File: config.mk
export PLATFORM = asap7
export DESIGN_NAME = exe_stage
export DESIGN_NICKNAME = d
export VERILOG_FILES = /design/src/rtl/exe_stage.sv
export SDC_FILE = /design/constraint.sdc
export NUM_CORES = 1
export LEC_CHECK = 0
export BUFFER_PORTS_ARGS = -buffer_cell BUFx2_ASAP7_75t_R
export CAP_MARGIN = 0
export CORE_MARGIN = 1
export CORE_UTILIZATION = 40
export CORNER = TC
export CTS_CLUSTER_SIZE = 28
export DETAILED_ROUTE_END_ITERATION = 8
export PLACE_DENSITY = 0.73
export SLEW_MARGIN = 20
export SYNTH_ARGS = -nofsm -noshare
export SYNTH_HDL_FRONTEND = slang
export SYNTH_SLANG_ARGS = --single-unit
File: constraint.sdc
# times in ps, capacitances in fF
create_clock -name clk -period 830 [get_ports clk]
set_clock_uncertainty 5 [all_clocks]
set_input_delay 166 -clock clk [delete_from_list [all_inputs] [get_ports clk]]
set_output_delay 166 -clock clk [all_outputs]
set_load 2 [all_outputs]
File: src/rtl/exe_stage.sv
// Execute stage: ALU, flag generation and the E->M pipeline register.
// Define EXE_MUL_EN for an iterative 32-cycle shift-add multiply on ALUctrl 111; otherwise 111 passes operand B.
module exe_stage (
  input  logic        clk,
  input  logic        rst,
  input  logic        flush_E,
  input  logic        regw_E,
  input  logic        memw_E,
  input  logic        regmem_E,
  input  logic        ALUope_E,
  input  logic [2:0]  ALUctrl_E,
  input  logic [3:0]  regScr_E,
  input  logic [31:0] regA_E,
  input  logic [31:0] regB_E,
  input  logic [31:0] inm_E,
  output logic        stall_E,
  output logic        regw_M,
  output logic        memw_M,
  output logic        regmem_M,
  output logic [3:0]  regScr_M,
  output logic [31:0] ALUres_M,
  output logic [31:0] wdata_M,
  output logic [3:0]  flags_M
);
  localparam int unsigned DW = 32;
  localparam int unsigned RW = 4;
  localparam int unsigned CW = 5;
  localparam int unsigned FW = 4;

  logic [DW-1:0] opb;
  logic [DW-1:0] alu_res;
  logic [DW:0]   sum;
  logic [DW:0]   diff;
  logic          alu_c;
  logic          alu_v;
  logic [FW-1:0] alu_flags;

  // Next values for the M register; bubble unless a stage process loads them.
  logic          m_regw;
  logic          m_memw;
  logic          m_regmem;
  logic [RW-1:0] m_scr;
  logic [DW-1:0] m_res;
  logic [DW-1:0] m_wdata;
  logic [FW-1:0] m_flags;

  // Single-cycle ALU with N,Z,C,V; C is carry for add and no-borrow for sub.
  always_comb begin
    opb     = ALUope_E ? inm_E : regB_E;
    sum     = {1'b0, regA_E} + {1'b0, opb};
    diff    = {1'b0, regA_E} - {1'b0, opb};
    alu_res = '0;
    alu_c   = 1'b0;
    alu_v   = 1'b0;
    case (ALUctrl_E)
      3'b000: begin
        alu_res = sum[DW-1:0];
        alu_c   = sum[DW];
        alu_v   = (regA_E[DW-1] == opb[DW-1]) && (sum[DW-1] != regA_E[DW-1]);
      end
      3'b001: begin
        alu_res = diff[DW-1:0];
        alu_c   = ~diff[DW];
        alu_v   = (regA_E[DW-1] != opb[DW-1]) && (diff[DW-1] != regA_E[DW-1]);
      end
      3'b010:  alu_res = regA_E & opb;
      3'b011:  alu_res = regA_E | opb;
      3'b100:  alu_res = regA_E ^ opb;
      3'b101:  alu_res = regA_E << opb[CW-1:0];
      3'b110:  alu_res = regA_E >> opb[CW-1:0];
`ifdef EXE_MUL_EN
      default: alu_res = '0;
`else
      default: alu_res = opb;
`endif
    endcase
    alu_flags = {alu_res[DW-1], alu_res == '0, alu_c, alu_v};
  end

`ifdef EXE_MUL_EN
  typedef enum logic [1:0] {IDLE, RUN, DONE} state_t;

  state_t        state_q;
  state_t        state_d;
  logic [DW-1:0] mcand_q;
  logic [DW-1:0] mplier_q;
  logic [DW-1:0] acc_q;
  logic [DW-1:0] wdata_q;
  logic [CW-1:0] cnt_q;
  logic          regw_q;
  logic          memw_q;
  logic          regmem_q;
  logic [RW-1:0] scr_q;

  always_ff @(posedge clk) begin
    if (rst) state_q <= IDLE;
    else     state_q <= state_d;
  end

  always_comb begin
    state_d  = state_q;
    stall_E  = 1'b0;
    m_regw   = 1'b0;
    m_memw   = 1'b0;
    m_regmem = 1'b0;
    m_scr    = '0;
    m_res    = '0;
    m_wdata  = '0;
    m_flags  = '0;
    if (flush_E) begin
      state_d = IDLE;
    end else begin
      case (state_q)
        IDLE: begin
          if (ALUctrl_E == 3'b111) begin
            stall_E = 1'b1;
            state_d = RUN;
          end else begin
            m_regw   = regw_E;
            m_memw   = memw_E;
            m_regmem = regmem_E;
            m_scr    = regScr_E;
            m_res    = alu_res;
            m_wdata  = regB_E;
            m_flags  = alu_flags;
          end
        end
        RUN: begin
          stall_E = 1'b1;
          if (cnt_q == CW'(DW - 1)) state_d = DONE;
        end
        DONE: begin
          state_d  = IDLE;
          m_regw   = regw_q;
          m_memw   = memw_q;
          m_regmem = regmem_q;
          m_scr    = scr_q;
          m_res    = acc_q;
          m_wdata  = wdata_q;
          m_flags  = {acc_q[DW-1], acc_q == '0, 2'b00};
        end
        default: state_d = IDLE;
      endcase
    end
    if (rst) stall_E = 1'b0;
  end

  // Multiplier datapath: latch operands on entry, then one shift-add step per RUN cycle.
  always_ff @(posedge clk) begin
    if (rst) begin
      mcand_q  <= '0;
      mplier_q <= '0;
      acc_q    <= '0;
      cnt_q    <= '0;
      wdata_q  <= '0;
      regw_q   <= 1'b0;
      memw_q   <= 1'b0;
      regmem_q <= 1'b0;
      scr_q    <= '0;
    end else if (state_q == IDLE && state_d == RUN) begin
      mcand_q  <= regA_E;
      mplier_q <= opb;
      acc_q    <= '0;
      cnt_q    <= '0;
      wdata_q  <= regB_E;
      regw_q   <= regw_E;
      memw_q   <= memw_E;
      regmem_q <= regmem_E;
      scr_q    <= regScr_E;
    end else if (state_q == RUN && state_d != IDLE) begin
      acc_q    <= acc_q + (mplier_q[0] ? mcand_q : '0);
      mcand_q  <= mcand_q << 1;
      mplier_q <= mplier_q >> 1;
      cnt_q    <= cnt_q + CW'(1);
    end
  end
`else
  assign stall_E = 1'b0;

  always_comb begin
    m_regw   = 1'b0;
    m_memw   = 1'b0;
    m_regmem = 1'b0;
    m_scr    = '0;
    m_res    = '0;
    m_wdata  = '0;
    m_flags  = '0;
    if (!flush_E) begin
      m_regw   = regw_E;
      m_memw   = memw_E;
      m_regmem = regmem_E;
      m_scr    = regScr_E;
      m_res    = alu_res;
      m_wdata  = regB_E;
      m_flags  = alu_flags;
    end
  end
`endif

  always_ff @(posedge clk) begin
    if (rst) begin
      regw_M   <= 1'b0;
      memw_M   <= 1'b0;
      regmem_M <= 1'b0;
      regScr_M <= '0;
      ALUres_M <= '0;
      wdata_M  <= '0;
      flags_M  <= '0;
    end else begin
      regw_M   <= m_regw;
      memw_M   <= m_memw;
      regmem_M <= m_regmem;
      regScr_M <= m_scr;
      ALUres_M <= m_res;
      wdata_M  <= m_wdata;
      flags_M  <= m_flags;
    end
  end
endmodule
# Word-level counts from Yosys, hierarchy flattened
# Cells that the tools add are included.
# word_totals
regBits	75
elab_cells	34
out_inout_bits	76
input_bits	110
# op_classes
addsub	2
bitwise_logic	4
shift	2
n_reduce_logical	5
muxes	4
eq_ne	10
# ops
cell	count
one-hot mux 32 bit (7 select lines)	1
adder 32 x 32 -> 33 bit	1
subtractor 32 x 32 -> 33 bit	1
bitwise AND 32 bit	1
logical NOT 32 bit	1
2-to-1 mux 32 bit	1
bitwise OR 32 bit	1
left shift 32 x 5 -> 32 bit	1
>> shifter 32 x 5 -> 32 bit	1
bitwise XOR 32 bit	1
equality test 3 bit (second input constant)	3
equality test 3 x 2 -> 1 bit (second input constant)	2
one-hot mux 1 bit (2 select lines)	2
equality test 3 x 1 -> 1 bit (second input constant)	1
logical NOT 3 bit	1
inequality test 1 bit	3
logical AND 1 bit	2
OR reduction 2 bit	1
equality test 1 bit	1
inverter 1 bit	1

# Logic depth before layout (Yosys ltp)
# Gate-level depths: netlist of run 1.
# depth
ltp_word	5
mapped_depth	25
ltp_nobuf	20

# Least setup slack after synthesis of run 1
# OpenSTA, ideal clock, no wires.
# synth_path
path_kind	input port to flip-flop
startpoint	input ALUope_E
endpoint	register flags_M[2]
t_required_ps	804.5
setup_ps	20.5
setup_slack_ps	-34.2
arrival_time_ps	838.7
n_path_buf	4
stages	22
path_cell_list	BUFx6f -> BUFx12f -> OA21x2 -> BUFx2 -> OR3x1 -> AO33x2 -> AND5x1 -> OR4x1 -> AO211x2 -> AND2x4 -> OA211x2 -> OR5x1 -> BUFx3 -> FAx1 -> INVx1 -> AO32x1 -> AO21x1 -> AO221x1 -> OR5x1 -> OA211x2 -> OAI21x1 -> AND5x2
# synth_between
elab_chain_len	4
word_cells_on_any_way	10
cone_classes	add/sub: 2; shift: 2; mux: 2; bitwise: 3; reduce/logical: 1
# synth_lines
item	line_no	text
from (decl)	10	input logic ALUope_E,
2-to-1 mux 32 bit *	49	opb = ALUope_E ? inm_E : regB_E;
subtractor 32 x 32 -> 33 bit (tied with other cells)	51	diff = {1'b0, regA_E} - {1'b0, opb};
one-hot mux 32 bit (7 select lines) *	55	case (ALUctrl_E)
logical NOT 32 bit *	77	alu_flags = {alu_res[DW-1], alu_res == '0, alu_c, alu_v};
to (signal assigned)	216	flags_M <= m_flags;
to (decl)	23	output logic [3:0] flags_M
# Mark *: on every way between the ends. The rest lies on a longest branch, timed or not.
# A chain may end at the register's enable or synchronous reset.

# Worst setup path in the final report of run 1
# Same ends and word-level chain as after synthesis.

==> impl_results.md, run 1 <==
* Critical Path Fanout Max at 12
* Share of the synthesized area in the top cell type at 0.1101
* First-pass GRT wire length at 9264 um
* Fin crit share at 0.9725
* M2 WL at 1942 um
* FP Rows at 81
* Hold Startpoint: regScr_E[2]
* Hold Violations, Final at 0
* Leading cell types in the layout, fill and taps excluded: AO21x1 (193), AND2x2 (183), BUFx2 (183)
* Starting DRC count in detailed routing at 615
* Nets at 2,072
* Most common cell after layout, fill and taps aside: AO21x1
* Main synth FF type: DFFHQNx1
* GR Util All Layers at 0.1257
* DRT antenna net count at 0
* Clock sinks at 74
* Average size of a mapped cell at 0.1130 um2
* Worst path arrival time at 848 ps
* Synth warn at 1
* Post-route minimum period at 807.2 ps
* Crit-path max cell delay at 52 ps
* CTS tree: built
* Simple-gate share of the synthesized area at 0.2530
* Max-Cap Viols at 0
* Final setup fails at 0
* Routed wl M3 at 3022 um
* CTS Buf Count at 9
* Seq/Total Area, Yosys at 0.1101
* Slew @ Worst Pin at 196.3 ps
* RSZ-0062 raised after global routing: false
* Slew Viols, Final at 0
* Detailed-route via count at 19,000
* Setup bufs post-CTS at 0
* Largest net degree at the start of global routing at 94
* # port buffers at 184
* Crit start category: primary input
* P_leak at 181.9 nW
* Critical path class: primary input to flip-flop
* CTS H-tree depth at 3
* # DRC at 0
* Adder-Cell Fraction of Synth Area at 0.04194
* Setup TNS at 0 ps
* Hold path depth at 2
* Die boundary height at 24.14 um
* Clock tree buffer depth at 2
* PostCTS Resize Cnt at 0
* Final wirelength at 6293 um
* Post-synth ARST share at 0
* Crit-path cells: BUFx3, BUFx6f, AND2x2, AO21x2, XNOR2x2, AND2x2, AND5x1, OR4x1, AO211x2, AND2x4, OA211x2, OR5x1, FAx1, INVx1, AO32x1, AO21x1, AO221x2, OR4x1, OA211x2, OAI21x1, AND5x2
* Routed wire length per instance at 2.960 um
* Sequential cell area at 21.58 um2
* Wire length on M4 at 983 um
* Largest family of logic cells by synthesized area: compound AO/OA/AOI/OAI gates
* Mapped Cells at 1,735
* Antenna diode count at 0
* Core Region at 483.0 um2
* # hold bufs at CTS at 0
* Crit. End Element: flip-flop
* Peak Freq at 1239 MHz
* Synth Cell Area at 196.1 um2
* Hold crit path type: primary input to flip-flop
* Die Footprint at 582.7 um2
* Hold endpoint: regScr_M[2]$_SDFF_PP0_
* Crit path max-delay cell type: OR5x1
* CTS clk-pin slew, worst paths at 21 ps
* Main area contributors after synthesis: DFFHQNx1 (11%), AO21x1 (8.7%), AND2x2 (8.2%), OA211x2 (7.1%), BUFx2 (4.8%)
* Final hold slack at 118.9 ps
* Relative slew margins at 0.3867
* Status: complete, no violations
* DRT Pass-1 Iters at 6
* Fillers at 2,453
* Io pins at 186
* Synth area leader: DFFHQNx1
* Vias per cell at 8.936
* Final GP Congestion at 0.6866
* Clk Tree Root Cell: BUFx8
* Final Power at 0.0006102 W
* Fraction of layout instances using a drive strength above 1 at 0.5117
* Synthesis-to-layout area growth at 13.07%
* Initial Util at 0.4059
* Synth Net Count at 1,848
* Compound-Gate Fraction of Synth Area at 0.4536
* Xor/xnor share of the synthesized area at 0.04581
* WP data required at 871 ps
* Netlist cell types at 48
* Synthesized flop and latch total at 74
* Power per cell area at 2753 nW/um2
* VDD IR max at 0.001774 V
* Vias in the first global route at 16,430
* Dpl hpwl at 5106 um
* Chip width at 24.14 um
* Area of the multi-input gates at 155.8 um2
* GR Overflow Total at 0
## critical path: cells and delay by family
family | cells | cell delay (ps)
xor+xnor | 1 | 34
compound gates | 8 | 256
simple gates | 8 | 277
buf+inv | 3 | 66
fa+ha+maj | 1 | 43
## synth_stat cells, types with 13 or more instances
library cell	count
XNOR2x2	49
AO32x1	22
BUFx2	130
AND2x2	183
AND4x1	29
AO221x1	37
AO211x2	34
AND3x1	62
AOI21x1	52
INVx1	138
AO21x1	195
OA211x2	119
OAI22x1	29
BUFx3	13
AOI211x1	37
NOR2x1	85
OR2x2	39
OR3x1	49
OAI21x1	35
DFFHQNx1	74
OA21x2	59
NAND2x1	61
AO222x2	19
MAJx2	58
OA22x2	19
## routing by layer
layer | vias to the layer above | global-route usage | part of all wire
M1 | 6840 | - | -
M2 | 9953 | 0.2706 | 0.31
M3 | 1905 | 0.2542 | 0.48
M4 | 288 | 0.04618 | 0.16
M5 | 11 | 0.04237 | 0.054
M6 | 0 | 0 | 0.0011
M7 | - | 0 | 0
## worst max path at each step
stage / start / endpoint / slack (ps)
global placement: ALUope_E / flags_M[2]$_SDFF_PP0_ / -29
finish: ALUope_E / flags_M[2]$_SDFF_PP0_ / 23
floorplan: ALUope_E / flags_M[2]$_SDFF_PP0_ / -15
detailed placement: ALUope_E / flags_M[2]$_SDFF_PP0_ / -36
CTS: ALUope_E / flags_M[2]$_SDFF_PP0_ / 31
global route: ALUope_E / flags_M[2]$_SDFF_PP0_ / 12
## flip-flops by register name (all words and copies together) (netlist names)
| signal | cells |
|---|---|
| regScr_M | 4 |
| memw_M | 1 |
| ALUres_M | 32 |
| regmem_M | 1 |
| wdata_M | 32 |
| regw_M | 1 |
| flags_M | 3 |
## area by class of cell
class | count | share of cell area
inverter | 141 | 0.02802
timing repair buffer | 367 | 0.1375
tap | 162 | 0.02131
tie | 1 | 0.0001973
clock inverter | 5 | 0.003223
multi-input combinational | 1365 | 0.7028
clock buffer | 11 | 0.009602
sequential | 74 | 0.09734
## power by group
group	internal [W]	leakage (nW)	switching [W]
combinational	0.000184	162	0.000209
clock	0.0000547	3.63	0.0000483
sequential	0.000112	16.5	0.00000160
## cell families after synthesis
group,Yosys count
compound gates,705
simple gates,543
buf+inv,295
flops,74
fa+ha+maj,61
xor+xnor,56
other cells,1
## stage by stage
stage,worst slack [ps],area [um2],utilization,instances
2_1_floorplan,-14.69,196.2,-,1735
3_3_place_gp,-28.84,218.8,0.4531,2110
3_5_place_dp,-36.09,218.8,0.4531,2110
4_1_cts,31.01,221.7,0.4590,2126
5_1_grt,12.33,221.7,0.4590,2126
6_report,22.82,221.7,0.4590,2126
(Power assumes the default switching activity.)
==> run 2, diff against run 1 <==
--- a/config.mk
+++ b/config.mk
@@ -11,4 +11,5 @@
 export CORE_UTILIZATION = 40
 export CORNER = TC
+export CTS_BUF_LIST = BUFx16f_ASAP7_75t_R
 export CTS_CLUSTER_SIZE = 28
 export DETAILED_ROUTE_END_ITERATION = 8
--- a/constraint.sdc
+++ b/constraint.sdc
@@ -4,3 +4,3 @@
 set_input_delay 166 -clock clk [delete_from_list [all_inputs] [get_ports clk]]
 set_output_delay 166 -clock clk [all_outputs]
-set_load 2 [all_outputs]
+set_load 5 [all_outputs]
==> impl_results.md, run 2 (same netlist as run 1, synthesis figures left out) <==
* Largest net degree at the start of global routing at 94 (unchanged)
* Hold Violations, Final at 0 (unchanged)
* Critical path class: primary input to flip-flop
* Worst path arrival time at 847 ps (about the same)
* Max Used Layer: M6
* CP bufs+invs at 3 (unchanged)
* Antenna diode count at 0 (unchanged)
* DRT antenna net count at 0 (unchanged)
* Final wirelength at 6298 um (about the same)
* Crit. End Element: flip-flop
* Hold crit path type: primary input to flip-flop
* Logic pwr share at 0.609 (-0.035)
* Peak Freq at 1226 MHz (-1.0%)
* PostCTS Resize Cnt at 0 (unchanged)
* CP startpoint: ALUope_E
* Sequential share of power at 0.175 (-0.012)
* Io pins at 186 (unchanged)
* Switching share of total power at 0.4151 (-0.009143)
* Clk Tree Root Cell: BUFx16f
* Critical path destination: flags_M[2]$_SDFF_PP0_
* Slew @ Worst Pin at 197.8 ps (+1.556 ps)
* Chip width at 24.14 um (unchanged)
* Initial Util at 0.4059 (unchanged)
* Clock sinks at 74 (unchanged)
* Crit start category: primary input
* Final Power at 0.0006571 W (+7.7%)
* Post-Place Cells at 2,110 (unchanged)
* Final Instance Count excl. Fillers at 2,126 (unchanged)
* Top flop regs: ALUres_M: 32 flops, wdata_M: 32 flops, regScr_M: 4 flops
* Slew Viols, Final at 0 (unchanged)
* Final GP Congestion at 0.6866 (unchanged)
* Vias per cell at 8.889 (-0.53%)
* Critical path depth at 21 (unchanged)
* Placed cell area at 218.8 um2 (unchanged)
* # port buffers at 184 (unchanged)
* First-pass GRT wire length at 9272 um (about the same)
* M2 WL at 1961 um (+0.98%)
* FP Rows at 81 (unchanged)
* Setup bufs post-CTS at 0 (unchanged)
* Clock tree buffer depth at 2 (unchanged)
* Critical Path Fanout Max at 12 (unchanged)
* Die boundary height at 24.14 um (unchanged)
* Leading cell types in the layout, fill and taps excluded: AO21x1 (193), AND2x2 (183), BUFx2 (183)
* Synthesis-to-layout area growth at 13.64%
* DRT Pass-1 Iters at 4 (-2)
* Relative slew margins at 0.3818 (-0.004864)
* Routed wire length per instance at 2.962 um (about the same)
* Wire length on M4 at 954 um (-3.0%)
* CTS clk-pin slew, worst paths at 14 ps (-7 ps)
* Detailed-route via count at 18,900 (-0.53%)
* Max-Cap Viols at 0 (unchanged)
* Most common cell after layout, fill and taps aside: AO21x1
* RSZ-0062 raised after global routing: false
* Power per cell area at 2949 nW/um2 (+7.1%)
* Post-route minimum period at 815.7 ps (+8.555 ps)
* P_leak at 184.1 nW (+1.2%)
* Core Region at 483.0 um2 (unchanged)
* VDD IR max at 0.002163 V (+22%)
* # DRC at 0 (unchanged)
* Vias in the first global route at 16,480 (+0.32%)
* Net Sw Power at 0.0002728 W (+5.4%)
* CTS Buf Count at 9 (unchanged)
* Routed wl M3 at 3025 um (about the same)
* Crit path max-delay cell type: OR5x1
* Die Footprint at 582.7 um2 (unchanged)
* GR Util All Layers at 0.1257 (about the same)
* Top delay family on crit path: simple AND/OR/NAND/NOR gates
* # hold bufs at CTS at 0 (unchanged)
* Power share of the clock group at 0.216 (+0.047)
* Nets at 2,072 (unchanged)
* Final Instance Area at 222.8 um2 (+0.51%)
* Crit-path cells: BUFx3, BUFx6f, AND2x2, AO21x2, XNOR2x2, AND2x2, AND5x1, OR4x1, AO211x2, AND2x4, OA211x2, OR5x1, FAx1, INVx1, AO32x1, AO21x1, AO221x2, OR4x1, OA211x2, OAI21x1, AND5x2
* Dpl hpwl at 5106 um (unchanged)
* Final setup fails at 0 (unchanged)
* Status: complete, no violations
* Fin crit share at 0.9828 (+0.01031)
* Starting DRC count in detailed routing at 569 (-7.5%)
* Int Pwr at 0.0003841 W (+9.4%)
* GR Overflow Total at 0 (unchanged)
* CTS tree: built
* Fraction of layout instances using a drive strength above 1 at 0.5117 (unchanged)
* CTS H-tree depth at 3 (unchanged)
* Final hold slack at 128.8 ps (+9.947 ps)
* Crit-path max cell delay at 53 ps (about the same)
* WP data required at 862 ps (-9 ps)
## run 2: cell types whose count changed in the layout (fill, tap and decap cells not counted), sizes merged
cell  change
BUF       -1
INV       +1
## run 2: metal layers
layer | GRT usage | up-vias
M7 | 0 | -
M1 | - | 6840
M4 | 0.04578 | 298
M2 | 0.2695 | 9881
M6 | 0 | 0
M3 | 0.2556 | 1865
M5 | 0.04202 | 13
## run 2: how the worst min path moves through the flow
| stage | start | end | slack, ps | cells past startpoint |
|---|---|---|---|---|
| final | regScr_E[2] | regScr_M[2]$_SDFF_PP0_ | 129 | 2 |
| after global routing | regw_E | regw_M$_SDFF_PP0_ | 127 | 2 |
| after CTS | regScr_E[2] | regScr_M[2]$_SDFF_PP0_ | 127 | 2 |
| after detailed placement | regScr_E[2] | regScr_M[2]$_SDFF_PP0_ | 185 | 2 |
| after global placement | regScr_E[2] | regScr_M[2]$_SDFF_PP0_ | 185 | 2 |
| after floorplan | memw_E | memw_M$_SDFF_PP0_ | 168 | 1 |
## run 2: area by class of cell
cell class | instances | area [um2]
Sequential cell | 74 | 21.58
Multi-Input combinational cell | 1365 | 155.8
Timing Repair Buffer | 367 | 30.49
Clock inverter | 6 | 0.7727
Tie cell | 1 | 0.04374
Fill cell | 2439 | 260.2
Clock buffer | 10 | 3.208
Inverter | 141 | 6.211
Tap cell | 162 | 4.724
## run 2: power groups by stage
stage / logic, W / registers [W] / clock network (W)
floorplan: 0.000307 / 0.000118 / 0
global placement: 0.000390 / 0.000118 / 0
global route: 0.000410 / 0.000115 / 0.000146
CTS: 0.000394 / 0.000115 / 0.000142
finish: 0.000400 / 0.000115 / 0.000142
detailed placement: 0.000393 / 0.000118 / 0
## run 2: stage by stage
stage	TNS, ps	utilization	setup WS [ps]
2_1_floorplan	-14.69	-	-14.69
3_3_place_gp	-40.50	0.4531	-28.84
3_5_place_dp	-55.33	0.4531	-36.09
4_1_cts	0	0.4613	22.59
5_1_grt	0	0.4613	1.406
6_report	0	0.4613	14.27
==> run 3, diff against run 2 <==
- CORE_MARGIN: 1 -> 2
- PLACE_DENSITY: 0.73 -> 0.63
==> impl_results.md, run 3 (same netlist as run 1, synthesis figures left out) <==
* Core Region at 483.0 um2 (unchanged)
* Sequential share of power at 0.174 (about the same)
* Vias in the first global route at 16,510 (+0.15%)
* Initial Util at 0.4059 (unchanged)
* Leading cell types in the layout, fill and taps excluded: BUFx3 (199), AO21x1 (193), AND2x2 (183), BUFx2 (183), INVx1 (138)
* WP data required at 861 ps (about the same)
* Final setup fails at 0 (unchanged)
* First-pass GRT wire length at 9682 um (+4.4%)
* Hold Violations, Final at 0 (unchanged)
* Io pins at 186 (unchanged)
* Nets at 2,100 (+1.4%)
* Dpl hpwl at 5511 um (+7.9%)
* DRT Pass-1 Iters at 4 (unchanged)
* GR Util All Layers at 0.1139 (-0.01179)
* Most common cell after layout, fill and taps aside: BUFx3
* Crit start category: primary input
* FP Rows at 81 (unchanged)
* Fraction of layout instances using a drive strength above 1 at 0.5196 (+0.007868)
* Slew Viols, Final at 0 (unchanged)
* Fin crit share at 0.9868 (+0.004013)
* # hold bufs at CTS at 0 (unchanged)
* Vias per cell at 8.823 (-0.74%)
* VDD IR max at 0.001848 V (-15%)
* Hold crit path type: primary input to flip-flop
* Int Pwr at 0.0003885 W (+1.1%)
* Fillers at 2,565 (+5.2%)
* Power share of the clock group at 0.212 (-0.004)
* GR Overflow Total at 0 (unchanged)
* CTS Buf Count at 9 (unchanged)
* P_leak at 186.8 nW (+1.5%)
* Post-route minimum period at 819.1 ps (+3.331 ps)
* CTS H-tree depth at 3 (unchanged)
* Starting DRC count in detailed routing at 605 (+6.3%)
* RSZ-0062 raised after global routing: false
* Switching share of total power at 0.4136 (-0.001541)
* Largest net degree at the start of global routing at 61 (-35%)
* Logic pwr share at 0.614 (+0.005)
* Chip width at 26.14 um (+8.3%)
* Clk Tree Root Cell: BUFx16f
* Final setup margin at 10.94 ps (-3.331 ps)
* Final wirelength at 6718 um (+6.7%)
* CTS tree: built
* Slew @ Worst Pin at 207.1 ps (+9.306 ps)
* Detailed-route via count at 19,000 (+0.57%)
* Final GP Congestion at 0.6945 (+1.2%)
* CTS clk-pin slew, worst paths at 14 ps (about the same)
* Top flop regs: ALUres_M: 32 flops, wdata_M: 32 flops, regScr_M: 4 flops
* Dpl ws at -48.37 ps (-12.28 ps)
* Clock sinks at 74 (unchanged)
* # DRC at 0 (unchanged)
* Clock tree buffer depth at 2 (unchanged)
* Peak Freq at 1221 MHz (-0.41%)
* Setup bufs post-CTS at 0 (unchanged)
* Final Power at 0.0006627 W (+0.86%)
* Critical path destination: flags_M[2]$_SDFF_PP0_
* Worst path arrival time at 850 ps (+3 ps)
* Max-Cap Viols at 0 (unchanged)
* Critical path class: primary input to flip-flop
* Relative slew margins at 0.3527 (-0.02908)
* Crit. End Element: flip-flop
* Routed wire length per instance at 3.119 um (+5.3%)
* Die Footprint at 683.3 um2 (+17%)
* Synthesis-to-layout area growth at 14.83%
* Critical Path Fanout Max at 28 (+16)
* Die boundary height at 26.14 um (+8.3%)
* CP startpoint: ALUope_E
* Net Sw Power at 0.0002741 W (+0.49%)
* DRT antenna net count at 0 (unchanged)
* # port buffers at 184 (unchanged)
* Status: complete, no violations
* Antenna diode count at 0 (unchanged)
* Power per cell area at 2944 nW/um2 (-0.18%)
run 3: stage by stage:
stage | setup TNS, ps | hold slack, ps | util | area [um2] | cells
final | 0 | 129.5 | 0.4661 | 225.1 | 2154
after floorplan | -14.69 | 168.0 | - | 196.2 | 1735
after global routing | 0 | 126.4 | 0.4661 | 225.1 | 2154
after CTS | 0 | 118.6 | 0.4657 | 224.9 | 2154
after detailed placement | -79.03 | 185.0 | 0.4574 | 220.9 | 2138
after global placement | -67.73 | 184.8 | 0.4574 | 220.9 | 2138
run 3: repair_timing:
action | in CTS | in global routing
gates resized for setup | 0 | 4
endpoints found under the setup margin | 0 | 2
hold endpoints to repair | 0 | 0
run 3: cell type report:
| type | instances | area (um2) | area share |
|---|---|---|---|
| Clock buffer | 10 | 3.208 | 0.01425 |
| Inverter | 141 | 6.211 | 0.02759 |
| Tie cell | 1 | 0.04374 | 0.0001943 |
| Tap cell | 162 | 4.724 | 0.02098 |
| Sequential cell | 74 | 21.58 | 0.09584 |
| Timing Repair Buffer | 395 | 32.73 | 0.1454 |
| Clock inverter | 6 | 0.7727 | 0.003432 |
| Multi-Input combinational cell | 1365 | 155.9 | 0.6923 |
run 3: critical path, cell delays in order:
cell and delay [ps]:
BUFx3 24, BUFx6f 32, AND2x2 36, AO21x1 29
XOR2x2 39, NOR2x1 17, AND2x2 24, AO221x1 37
AO211x2 32, AND2x4 22, OA211x2 36, OR5x1 51
FAx1 42, INVx1 12, AO32x1 31, AO21x1 21
AO221x2 45, OR4x1 36, OA211x2 39, OAI21x1 23
AND5x2 39
run 3: power by group through the flow:
stage	logic [W]	clock network, W	registers [W]
2_1_floorplan	0.000307	0	0.000118
3_3_place_gp	0.000399	0	0.000118
3_5_place_dp	0.000401	0	0.000118
4_1_cts	0.000401	0.000142	0.000115
5_1_grt	0.000418	0.000146	0.000115
6_report	0.000407	0.000140	0.000115
run 3: how the worst min path moves through the flow:
stage,start,endpoint,slack [ps],depth (start not counted)
after floorplan,memw_E,memw_M$_SDFF_PP0_,168,1
after global placement,regw_E,regw_M$_SDFF_PP0_,185,2
after detailed placement,memw_E,memw_M$_SDFF_PP0_,185,2
after CTS,regB_E[14],wdata_M[14]$_SDFF_PP0_,119,2
after global routing,memw_E,memw_M$_SDFF_PP0_,126,2
final,regScr_E[3],regScr_M[3]$_SDFF_PP0_,129,2
run 3: per-layer routing:
layer,GRT usage,vias up,wire length (um)
M1,-,6896,-
M2,0.2438,10210,2182
M3,0.2335,1669,3259
M4,0.04363,230,957
M5,0.03255,2,313
M6,0,0,5
M7,0,-,0
